## config.mk

```make
export PLATFORM = ihp-sg13g2
export DESIGN_NAME = mac_operand_feeder
export DESIGN_NICKNAME = d
export VERILOG_FILES = /design/src/rtl/mac_operand_feeder.sv
export SDC_FILE = /design/constraint.sdc
export NUM_CORES = 1
export LEC_CHECK = 0
export BUFFER_PORTS_ARGS = -buffer_cell sg13g2_buf_4
export CAP_MARGIN = 20
export CELL_PAD_IN_SITES_DETAIL_PLACEMENT = 0
export CELL_PAD_IN_SITES_GLOBAL_PLACEMENT = 2
export CORE_MARGIN = 18
export CORE_UTILIZATION = 45
export CTS_CLUSTER_SIZE = 7
export DETAILED_ROUTE_END_ITERATION = 16
export PLACE_DENSITY = 0.8
export RECOVER_POWER = 100
export SYNTH_ARGS = -nofsm -noshare
export SYNTH_HDL_FRONTEND = slang
export SYNTH_SLANG_ARGS = --single-unit
```

## constraint.sdc

```tcl
create_clock -name clk -period 3.1 [get_ports clk]
set_input_delay 0.31 -clock clk [delete_from_list [all_inputs] [get_ports clk]]
set_output_delay 0.31 -clock clk [all_outputs]
set_load 0.1 [all_outputs]
```

## src/rtl/mac_operand_feeder.sv

```systemverilog
// rtl/mac_operand_feeder.sv - FIFO-buffered operand pair feeder issuing fixed-length frames to a MAC
module mac_operand_feeder #(
    parameter int DEPTH     = 8,
    parameter int FRAME_LEN = 4
) (
    input  logic                     clk,
    input  logic                     rst_b,
    input  logic                     in_valid,
    input  logic [3:0]               in_a,
    input  logic [3:0]               in_b,
    output logic                     in_ready,
    input  logic                     start,
    output logic [3:0]               Data_a,
    output logic [3:0]               Data_b,
    output logic                     out_valid,
    output logic                     frame_done,
    output logic                     busy,
    output logic [$clog2(DEPTH):0]   level
);

    localparam int AW = $clog2(DEPTH);
    localparam int LW = AW + 1;
    localparam logic [LW-1:0] FULL_LVL = LW'(DEPTH);
    localparam logic [7:0]    LAST_CNT = 8'(FRAME_LEN);

    typedef enum logic [1:0] {
        S_IDLE,
        S_STREAM,
        S_DONE
    } state_t;

    state_t          state;
    state_t          state_nxt;
    logic [7:0]      count;
    logic [AW-1:0]   wr_ptr;
    logic [AW-1:0]   rd_ptr;
    logic [7:0]      mem [DEPTH];
    logic            push;
    logic            pop;

    // in_ready depends on the registered level only, so a full FIFO refuses
    // a push even when a pop frees a slot on the same edge.
    assign in_ready = (level != FULL_LVL);
    assign push     = in_valid && in_ready;
    assign busy     = (state != S_IDLE);

    always_comb begin
        state_nxt = state;
        pop       = 1'b0;
        case (state)
            S_IDLE: begin
                if (start) begin
                    state_nxt = S_STREAM;
                end
            end
            S_STREAM: begin
                if (level != '0) begin
                    pop = 1'b1;
                    if (count + 8'd1 == LAST_CNT) begin
                        state_nxt = S_DONE;
                    end
                end
            end
            S_DONE: begin
                state_nxt = S_IDLE;
            end
            default: begin
                state_nxt = S_IDLE;
            end
        endcase
    end

    always_ff @(posedge clk or negedge rst_b) begin
        if (!rst_b) begin
            state <= S_IDLE;
            count <= 8'd0;
        end else begin
            state <= state_nxt;
            if (state == S_IDLE && start) begin
                count <= 8'd0;
            end else if (pop) begin
                count <= count + 8'd1;
            end
        end
    end

    always_ff @(posedge clk) begin
        if (push) begin
            mem[wr_ptr] <= {in_a, in_b};
        end
    end

    always_ff @(posedge clk or negedge rst_b) begin
        if (!rst_b) begin
            wr_ptr <= '0;
            rd_ptr <= '0;
            level  <= '0;
        end else begin
            if (push) begin
                wr_ptr <= wr_ptr + AW'(1);
            end
            if (pop) begin
                rd_ptr <= rd_ptr + AW'(1);
            end
            case ({push, pop})
                2'b10:   level <= level + LW'(1);
                2'b01:   level <= level - LW'(1);
                default: level <= level;
            endcase
        end
    end

    // Non-issuing cycles drive zero operands so the MAC accumulates 0*0.
    always_ff @(posedge clk or negedge rst_b) begin
        if (!rst_b) begin
            Data_a     <= 4'd0;
            Data_b     <= 4'd0;
            out_valid  <= 1'b0;
            frame_done <= 1'b0;
        end else begin
            frame_done <= (state == S_DONE);
            if (pop) begin
                Data_a    <= mem[rd_ptr][7:4];
                Data_b    <= mem[rd_ptr][3:0];
                out_valid <= 1'b1;
            end else begin
                Data_a    <= 4'd0;
                Data_b    <= 4'd0;
                out_valid <= 1'b0;
            end
        end
    end

endmodule

```

**Word level (Yosys, flattened, before mapping)**

Memory sizes are Yosys's and may differ from the RTL's.
Cells that the tools add are included.

- Memories kept: 1
- Output and inout bits: 16
- Memory bits (writable): 64
- Flip-flop bits (word level): 30

- Reductions and logical operators: 8
- Add/subtract/negate cells: 5
- Mux-type cells: 14
- Equality and inequality tests: 9

Memory list:

| memory | depth | bits a word | rd ports | clocked after Yosys merged registers in | write ports | line | source |
|---|---|---|---|---|---|---|---|
| mem | 8 | 8 | 1 | 0 | 1 | 37 | `logic [7:0] mem [DEPTH];` |

Operators by type and width:

| cell | count |
|---|---|
| 8-bit 2-to-1 mux | 2 |
| 8-bit by 1-bit adder with 8-bit output, second input constant | 1 |
| 8-bit by 3-bit equality test with 1-bit output, second input constant | 1 |
| 4-bit 2-to-1 mux | 2 |
| 4-bit one-hot mux with 2 select lines | 1 |
| 3-bit by 1-bit adder with 3-bit output, second input constant | 2 |
| 2-bit 2-to-1 mux | 3 |
| 2-bit inequality test, second input constant | 3 |
| 2-bit nonzero test | 3 |
| 1-bit 2-to-1 mux | 5 |
| 4-bit by 1-bit adder with 4-bit output, second input constant | 1 |
| 2-bit by 1-bit equality test with 1-bit output, second input constant | 2 |
| 2-bit equality test, second input constant | 2 |
| 4-bit inequality test, second input constant | 1 |
| 2-bit one-hot mux with 2 select lines | 1 |
| 4-bit nonzero test | 1 |
| 4-bit by 1-bit subtractor with 4-bit output, second input constant | 1 |
| 3-bit AND reduction | 1 |
| 1-bit logical AND | 2 |
| 2-bit logical NOT | 1 |

**Depth between registers and ports, before layout**

Gate-level depths: netlist of the first run.

- Word-level depth: 5
- Depth in mapped cells: 7

**Worst setup path after synthesis of the first run**

OpenSTA, ideal clock, no wires.

- Kind: reg2reg
- Start: register level[1]
- End: memory mem[2][0]
- Setup time: 0.122 ns
- Slack: 1.536 ns
- Data required time: 2.978 ns
- Arrival time: 1.442 ns
- Period minus slack after synthesis: 1.564 ns
- Stages on the path, launching flop included: 7
- Cell sequence: dfrbpq_1 > buf_8 > nor2_2 > a21o_1 > buf_4 > nor4_2 > mux2_1

- Cells in the longest elaborated chain, start to end: 4

RTL lines:

| item | line | source |
|---|---|---|
| from (decl) | 18 | `output logic [$clog2(DEPTH):0] level` |
| from (signal assigned) | 106 | `2'b10: level <= level + LW'(1);` |
| from (signal assigned) | 107 | `2'b01: level <= level - LW'(1);` |
| from (signal assigned) | 108 | `default: level <= level;` |
| 4-bit inequality test | 43 | `assign in_ready = (level != FULL_LVL);` |
| 1-bit logical AND | 44 | `assign push = in_valid && in_ready;` |
| 1-bit 2-to-1 mux | 88 | `if (push) begin` |
| 1-bit 2-to-1 mux (implied by the code) | 89 | `mem[wr_ptr] <= {in_a, in_b};` |
| to (decl) | 37 |  |

Every way passes these cells.

**Final worst setup path of the first run**

- Start: register level[3]
- End: memory mem[2][7]

Same word-level chain as after synthesis.

==> metrics.txt, run 1 <==
drt first pass iters=4; fill count=910; # rows=34; Die Area=28020 µm²; PortBufs=27; Simple-Gate Fraction of Synth Area=8.944%; Main synth FF type=dfrbpq_1; most common cell in the netlist=dfrbpq_1; leak pwr=~550 nW; largest net degree at the start of global routing=17; initial antenna violation count=0; critical path arrival=2.14 ns; register area=roughly 4600 µm²; DR vias/cell=slightly above 6; startpoint types=register; CP max-delay cell=nor4_1; GR Util Metal2=between 10% and 20%; fin util=between 50% and 60%; # Taps=0; Core Region=16840 µm²; max_cap viols=0; hold_buf cts=0; final wirelength=12.09 mm; H-tree depth=4; worst r2r src=level[3]; CP Class=register to register; Fmax=between 500 and 600 MHz; antenna-violating nets left=0; Yosys top cell by area=dfrbpq_1; P&R area growth vs syn=13.50%; VDD IR-drop max=~5 mV; final hold vios=0; total clock buffers created by CTS=17; final worst slack=1.169 ns; crit path capture type=register; Netlist Area Pre-Place=between 7000 and 8000 µm²; share of cells above drive strength 1=6.651%; share of the synthesized area in the top cell type=between 50% and 60%; Clk Tree Root Cell=buf_4; Buf/Inv on CP=0; Layout Skew=~0.0063 ns; CTS Buffer Depth=2; register area share after synthesis=59.27%; actual slew at the worst max-slew pin=1.147 ns; gr usage total=under 10%; final layout net count=433; XOR/XNOR Fraction of Synth Area=around 1.7%; minimum clock period=about 1.9 ns; delay-heaviest family, CP=simple AND/OR/NAND/NOR gates; Routed WL per cell=28.71 µm; starting density of the core=between 40% and 50%; R2R Setup Slk=roughly 1.2 ns; vias in the first global route=around 2.7k; reg2reg end=mem[2][7]; Ports=28; status=finished, violations left; gr ovfl total=0; compound-gate portion of the synthesized area=roughly 4.1%; Max Transition Viols Final=0; Synthesis Warnings=1; HPWL after DPL=8.534 mm; Initial DRC Count=slightly below 100; syn avg cell area=24.90 µm²; setup violators final=0; worst skew pair latency=between 0.3 and 0.4 ns; Slew HR=54.27%; Setup Fix Bufs, Post-CTS=0; Post-Synthesis Cells=around 310; largest stage delay on the critical path=roughly 0.9 ns; grt Metal4 use=0%; Worst Path Required=roughly 3.3 ns; CP Cell Sequence=nor2b_1, a21o_1, nor4_1, mux2_1; total power per unit cell area=around 540 nW/µm²; DP Worst Slack=about 1.3 ns; final instance area=about 9000 µm²; TritonCTS clock tree=done; max-fanout violation count=1; Synth Register Bits=94; GRT Metal3 Usage=10.55%; Placed Instance Area=about 8600 µm²; routability cong.=about 0.46; area of the multi-input gates=roughly 2900 µm²; # DRC=0; DIE WIDTH=approximately 170 µm; largest family of logic cells by synthesized area=multiplexers; Hold Path Class=input pin to asynchronous set/reset pin; clock transition at the registers of the reported paths=0.04 ns; clock tree sinks=between 90 and 100; RSZ-0062 raised after global routing=no; unique cell type count in the Yosys netlist=34; Vias=around 2.6k; antenna diode count=0; die height=about 170 µm; Post-CTS Resized=0; Max FO, Critical Path=8; global routing's busiest layer=Metal2; first-pass GRT wire length=~19 mm; placed cells=about 400; failing checks=fanout limit; FF-to-FF path depth=4; post-synthesis mux area share=roughly 23%; Final TNS setup=0 ns; Layout Cells excl Fill=between 400 and 500; Synth top cells by count=94 x dfrbpq_1, 65 x mux2_1, 16 x a21oi_1, 16 x mux4_1, 14 x nand2_1; crit share post-route=62.29%; Area contributors post-synth=dfrbpq_1 59%, mux2_1 15%, mux4_1 7.8%, a21oi_1 1.9%, xnor2_1 1.7%
placed cells by master (no fill, tap or decap), drive strengths merged, types with 9 or more instances in the layout:
master | Yosys | layout
nand2b | 10 | 10
mux2 | 65 | 65
inv | 8 | 10
buf | 18 | 62
nand2 | 14 | 14
tiehi | 1 | 64
a21oi | 16 | 16
xnor2 | 9 | 9
dfrbpq | 94 | 94
mux4 | 16 | 16
sequential cells by signal (all words and copies together) (netlist names):
signal and count:
wr_ptr 3, out_valid 1, rd_ptr 3, state 2, level 4, mem 64, count 8, Data_b 4
Data_a 4, frame_done 1
metal layers:
layer   wire, µm  share of wire [%]
Metal2      6087                 50
Metal3      5883                 49
Metal4       118               0.98
Metal5         0                  0
how the worst max path moves through the flow:
stage,slack (ns),depth (start not counted),end,startpoint
2_1_floorplan,1.54,6,mem[2][0],level[1]
3_3_place_gp,1.28,5,mem[1][4],in_valid
5_1_grt,0.99,4,mem[6][2],level[3]
3_5_place_dp,1.31,5,mem[1][4],in_valid
4_1_cts,1.37,4,mem[1][4],level[3]
6_report,1.17,4,mem[2][7],level[3]
report_power, final:
group	switching [mW]	internal, mW
sequential	0.232	2.43
clock	0.296	0.391
combinational	0.735	0.718
total	1.26	3.53
logic make-up (layout without fill, tap and decap cells):
| logic type | Yosys count | after routing |
|---|---|---|
| simple gates | 70 | 70 |
| xor+xnor | 9 | 9 |
| buf+inv | 26 | 72 |
| other cells | 1 | 64 |
| mux | 81 | 81 |
| compound gates | 31 | 31 |
| flops | 94 | 94 |
area by class of cell:
cell class	count	area share, %
clock buffer	17	4.444
clock inverter	2	0.1235
inverter	8	0.4938
multi-input combinational	191	32.92
sequential	94	52.22
tie	64	5.267
timing repair buffer	45	4.527
through the flow:
stage,power (mW),hold slack [ns]
after floorplan,3.844,0.2498
after global placement,4.184,0.2584
after detailed placement,4.204,0.2648
after CTS,4.897,0.1356
after global routing,5.029,0.1541
final,4.798,0.1665
(Power assumes the default switching activity.)
==> run 2, diff against run 1 <==
- CORE_UTILIZATION: 45 -> 41
- PLACE_DENSITY: 0.8 -> 0.77
- clock period: 3.1 -> 1.66 ns (I/O delays scaled with it)
==> run 2 against run 1 <==
Effect of this change:
- the flow still finishes with violations (fanout limit)
- count of clock-buffer cells in the layout is the same
- first-iteration DRC count is 12% higher
- maximum frequency grew 34%
- clock skew down 0.0028 ns
- sequential power up 85%
- critical path depth did not move
- flip-flop and latch count unchanged
- wire length is 1.4% higher
- worst hold slack lost 0.12 ns
- register-to-register slack lost 0.95 ns
- critical path type unchanged
- critical endpoint is now mem[1][7]
- largest cell class unchanged
- largest power group unchanged
==> metrics.txt, run 2 (synthesis results as in run 1) <==
Post-CTS Resized=0 (unchanged); CP Cell Sequence=nor2b_1, a21oi_1, nand4_1, mux2_1; Hold Path Class=input pin to register; vias in the first global route=2839 (+4.5%); CP Class=register to register; crit share post-route=86.58% (+24 points); antenna-violating nets left=0 (unchanged); Buf/Inv on CP=0 (unchanged); CP max-delay cell=nand4_1; final hold vios=0 (unchanged); hold_buf cts=0 (unchanged); Clk Tree Root Cell=buf_4; CTS Buffer Depth=2 (unchanged); HPWL after DPL=8.797 mm (+3.1%); Top reg by flops=mem; share of cells above drive strength 1=6.250% (-0.40 points); H-tree depth=4 (unchanged); Core Region=18680 µm² (+11%); area of the multi-input gates=2899 µm² (-0.13%); startpoint types=register; final layout net count=444 (+2.5%); status=finished, violations left; Max Transition Viols Final=0 (unchanged); RSZ-0062 raised after global routing=no; Routed WL per cell=28.39 µm (-1.1%); final worst slack=0.2227 ns (-0.9461 ns); Die Area=30160 µm² (+7.6%); routability cong.=0.4572 (-0.39%); worst skew pair latency=0.34 ns (about the same); VDD IR-drop max=17.84 mV (+260%); die height=173.7 µm (+3.7%); Largest register FFs=64 (unchanged); delay-heaviest family, CP=simple AND/OR/NAND/NOR gates; # Taps=0 (unchanged); first-pass GRT wire length=19.54 mm (+4.8%); Ports=28 (unchanged); DIE WIDTH=173.7 µm (+3.7%); Worst Path Required=1.88 ns (-1.43 ns); Setup Fix Bufs, Post-CTS=0 (unchanged); starting density of the core=41.59% (-4.5 points); gr usage total=5.824% (-0.29 points); P&R area growth vs syn=14.48%; Max FO, Critical Path=8 (unchanged); Initial DRC Count=109 (+12%); minimum clock period=1.437 ns (-0.4939 ns); Largest regs=mem: 64 flops, count: 8 flops; final wirelength=12.26 mm (+1.4%); drt first pass iters=4 (unchanged); setup violators final=0 (unchanged); Slew HR=72.61% (+18 points); fill count=1056 (+16%); Final TNS setup=0 ns (unchanged); TritonCTS clock tree=done; initial antenna violation count=0 (unchanged); Vias=2592 (+1.6%); commonest non-fill, non-tap cell in the layout=dfrbpq_1; DR vias/cell=6.000 (-0.94%); gr ovfl total=0 (unchanged); max_cap viols=0 (unchanged); # rows=36 (+5.9%); actual slew at the worst max-slew pin=0.6869 ns (-0.4597 ns); total clock buffers created by CTS=17 (unchanged); crit path capture type=register; # DRC=0 (unchanged); clock transition at the registers of the reported paths=0.04 ns (about the same); Layout Skew=0.003539 ns (-0.002770 ns); max-fanout violation count=1 (unchanged); critical path arrival=1.66 ns (-0.48 ns); Fmax=695.8 MHz (+34%); DP Worst Slack=0.1688 ns (-1.138 ns); most frequent cells in the layout=94 x dfrbpq_1, 65 x mux2_1, 64 x tiehi; largest net degree at the start of global routing=17 (unchanged); largest stage delay on the critical path=0.62 ns (-0.28 ns); antenna diode count=0 (unchanged); total power per unit cell area=1013 nW/µm² (+86%); register area=4605 µm² (unchanged); PortBufs=27 (unchanged); failing checks=fanout limit; leak pwr=662.3 nW (+20%); clock tree sinks=94 (unchanged)
-- run 2: changes by cell type in the layout (fill, tap and decap cells not counted) --
cell / previous run / this run
nor2_1: 7 / 8
nor2_2: 1 / 0
buf_1: 35 / 46
-- run 2: layout make-up --
| class | instances | share of cell area, % |
|---|---|---|
| Tie cell | 64 | 5.222 |
| Clock buffer | 17 | 4.406 |
| Timing Repair Buffer | 56 | 5.386 |
| Multi-Input combinational cell | 191 | 32.60 |
| Sequential cell | 94 | 51.77 |
| Inverter | 8 | 0.4896 |
| Clock inverter | 2 | 0.1224 |
-- run 2: where the power goes --
group | switching (mW) | internal (mW) | total [mW]
Combinational | 1.43 | 1.35 | 2.78
Sequential | 0.403 | 4.53 | 4.93
Clock | 0.558 | 0.732 | 1.29
Total | 2.39 | 6.62 | 9.01
-- run 2: per-layer routing --
| metal | global-route usage (%) | routed length (µm) |
|---|---|---|
| Metal3 | 9.791 | 5780 |
| Metal2 | 13.96 | 6404 |
| Metal4 | 0.01493 | 78 |
| Metal5 | 0 | 0 |
-- run 2: path summary, 6_finish.rpt --
path | from | to | slack [ns] | depth (start not counted)
setup reg to reg | level[2] | mem[1][7] | 0.22 | 4
min in group asynchronous | rst_b | count[4] | 0.16 | 1
setup / recovery | level[2] | mem[1][7] | 0.22 | 4
max in group asynchronous | rst_b | Data_b[2] | 1.15 | 2
hold reg to reg | state[0] | frame_done | 0.28 | 1
hold / removal | in_b[1] | mem[1][1] | 0.04 | 2
-- run 2: stage by stage --
step / area (µm²) / total power [mW] / cells / hold WS, ns / utilization, %
floorplan: 8226 / 7.179 / 375 / 0.2498 / -
global placement: 8660 / 7.875 / 413 / 0.2558 / 46.36
detailed placement: 8660 / 7.898 / 413 / 0.2627 / 46.36
CTS: 9063 / 9.199 / 432 / 0.02685 / 48.51
global route: 8894 / 9.466 / 432 / 0.01437 / 47.61
finish: 8894 / 9.006 / 432 / 0.04206 / 47.61
==> run 3, diff against run 2 <==
- CORE_ASPECT_RATIO: not set -> 0.8
- GPL_ROUTABILITY_DRIVEN: not set -> 0
==> run 3 against run 2 <==
Effect of this change:
- core utilization rose by 2.2 points
- global-route usage is essentially flat
- first-iteration DRC count grew 20%
- worst setup slack lost 0.053 ns
- highest routed layer unchanged
- maximum frequency fell by 3.6%
- wire length is 0.66% higher
- the run still ends with fanout limit unresolved
- largest power group unchanged
==> metrics.txt, run 3 (synthesis results as in run 1) <==
first-pass GRT wire length=19.49 mm (-0.26%); clock tree sinks=94 (unchanged); sw frac=25.28% (-1.3 points); Slew HR=69.76% (-2.9 points); Largest register FFs=64 (unchanged); Clock power frac=21.3% (+7.0 points); Final TNS setup=0 ns (unchanged); Buf/Inv on CP=0 (unchanged); Max Transition Viols Final=0 (unchanged); HPWL after DPL=9.208 mm (+4.7%); initial antenna violation count=0 (unchanged); P_sw=2.482 mW (+3.9%); # rows=32 (-11%); gr ovfl total=0 (unchanged); final wirelength=12.34 mm (+0.66%); max-fanout violation count=1 (unchanged); worst skew pair latency=0.29 ns (-0.05 ns); Design Power=9.819 mW (+9.0%); drt first pass iters=4 (unchanged); most frequent cells in the layout=94 x dfrbpq_1, 65 x mux2_1, 64 x tiehi; # Taps=0 (unchanged); minimum clock period=1.490 ns (+0.05307 ns); # DRC=0 (unchanged); crit path capture type=register; delay-heaviest family, CP=simple AND/OR/NAND/NOR gates; Top reg by flops=mem; Largest regs=mem: 64 flops, count: 8 flops; crit share post-route=89.78% (+3.2 points); Post-CTS Resized=0 (unchanged); clock transition at the registers of the reported paths=0.03 ns (about the same); gr usage total=5.809% (-0.015 points); Worst path depth=4 (unchanged); CP Cell Sequence=nor2b_1, a21oi_1, nand4_1, mux2_1; total power per unit cell area=1061 nW/µm² (+4.8%); vias in the first global route=2849 (+0.35%); Max FO, Critical Path=8 (unchanged); starting density of the core=41.82% (+0.23 points); CTS Buffer Depth=2 (unchanged); CP max-delay cell=nand4_1; commonest non-fill, non-tap cell in the layout=dfrbpq_1; die height=159.1 µm (-8.4%); Layout Skew=0.002886 ns (-0.0006530 ns); RSZ-0062 raised after global routing=no; H-tree depth=4 (unchanged); power share of the sequential group=50.3% (-4.5 points); largest stage delay on the critical path=0.67 ns (+0.05 ns); FF-to-FF path depth=4 (unchanged); actual slew at the worst max-slew pin=0.7584 ns (+0.07149 ns); Core Region=18580 µm² (-0.54%); hold depth=2 (unchanged); failing checks=fanout limit; DIE WIDTH=189.9 µm (+9.4%); Internal Pwr Total=7.336 mW (+11%); Comb pwr share=28.4% (-2.5 points); Routed WL per cell=28.57 µm (+0.66%); CP Class=register to register; fill count=1002 (-5.1%); DR vias/cell=5.988 (-0.19%); antenna-violating nets left=0 (unchanged); largest net degree at the start of global routing=17 (unchanged); Hold Path Class=input pin to register; P&R area growth vs syn=19.10%; Vias=2587 (-0.19%); Die Area=30220 µm² (+0.21%); share of cells above drive strength 1=6.481% (+0.23 points); startpoint types=register; status=finished, violations left; setup violators final=0 (unchanged); fin util=49.80% (+2.2 points); Ports=28 (unchanged); final layout net count=444 (unchanged); VDD IR-drop max=4.587 mV (-74%); antenna diode count=0 (unchanged); critical path arrival=1.66 ns (about the same); TritonCTS clock tree=done; Fmax=671.0 MHz (-3.6%); final hold vios=0 (unchanged); Clk Tree Root Cell=buf_8; PortBufs=27 (unchanged); Setup Fix Bufs, Post-CTS=0 (unchanged); Worst Path Required=1.83 ns (-0.05 ns); Initial DRC Count=131 (+20%); total clock buffers created by CTS=17 (unchanged); leak pwr=647.7 nW (-2.2%); max_cap viols=0 (unchanged); hold_buf cts=0 (unchanged)
==> run 3: cell types whose count changed in the layout (fill, tap and decap cells not counted) <==
cell    change
buf_16     +16
buf_8      -15
buf_1       -1
buf_2       +1
buf_4       -1
==> run 3: power by group through the flow <==
stage               registers [mW]  clock network [mW]  logic [mW]
global placement              4.97                   0        2.90
floorplan                     5.24                   0        1.94
CTS                           4.97                2.13        2.93
global route                  5.04                2.21        3.03
finish                        4.94                2.09        2.79
detailed placement            4.99                   0        2.92
==> run 3: stage by stage <==
stage | cells | worst slack (ns) | hold WS [ns] | cell area, µm²
after detailed placement | 413 | 0.1216 | 0.2708 | 8653
after global routing | 432 | 0.02824 | 0.07691 | 9253
after floorplan | 375 | 0.09555 | 0.2498 | 8226
final | 432 | 0.1697 | 0.09375 | 9253
after global placement | 413 | 0.1593 | 0.2640 | 8653
after CTS | 432 | 0.1541 | 0.06970 | 9413
==> run 3: path summary, 6_finish.rpt <==
check / from / endpoint / slack, ns
max in group asynchronous: rst_b / Data_a[1] / 1.13
max: level[2] / mem[1][7] / 0.17
min in group asynchronous: rst_b / count[1] / 0.20
max reg2reg: level[2] / mem[1][7] / 0.17
min reg2reg: state[0] / frame_done / 0.28
min: in_a[1] / mem[1][5] / 0.09
==> run 3: area by class of cell <==
class                           instances  area, µm²  share of cell area, %
Multi-Input combinational cell        191       2899                  31.33
Clock buffer                           17      749.3                  8.098
Sequential cell                        94       4605                  49.76
Timing Repair Buffer                   56      480.8                  5.196
Inverter                                8      43.55                 0.4706
Tie cell                               64      464.5                  5.020
Clock inverter                          2      10.89                 0.1176
==> run 3: per-layer routing <==
layer | share of wire (%) | wire, µm | vias up | track usage (%)
Metal1 | - | - | 1407 | -
Metal2 | 48 | 5880 | 1174 | 12.11
Metal3 | 52 | 6447 | 6 | 11.16
Metal4 | 0.12 | 15 | 0 | 0
Metal5 | 0 | 0 | - | 0
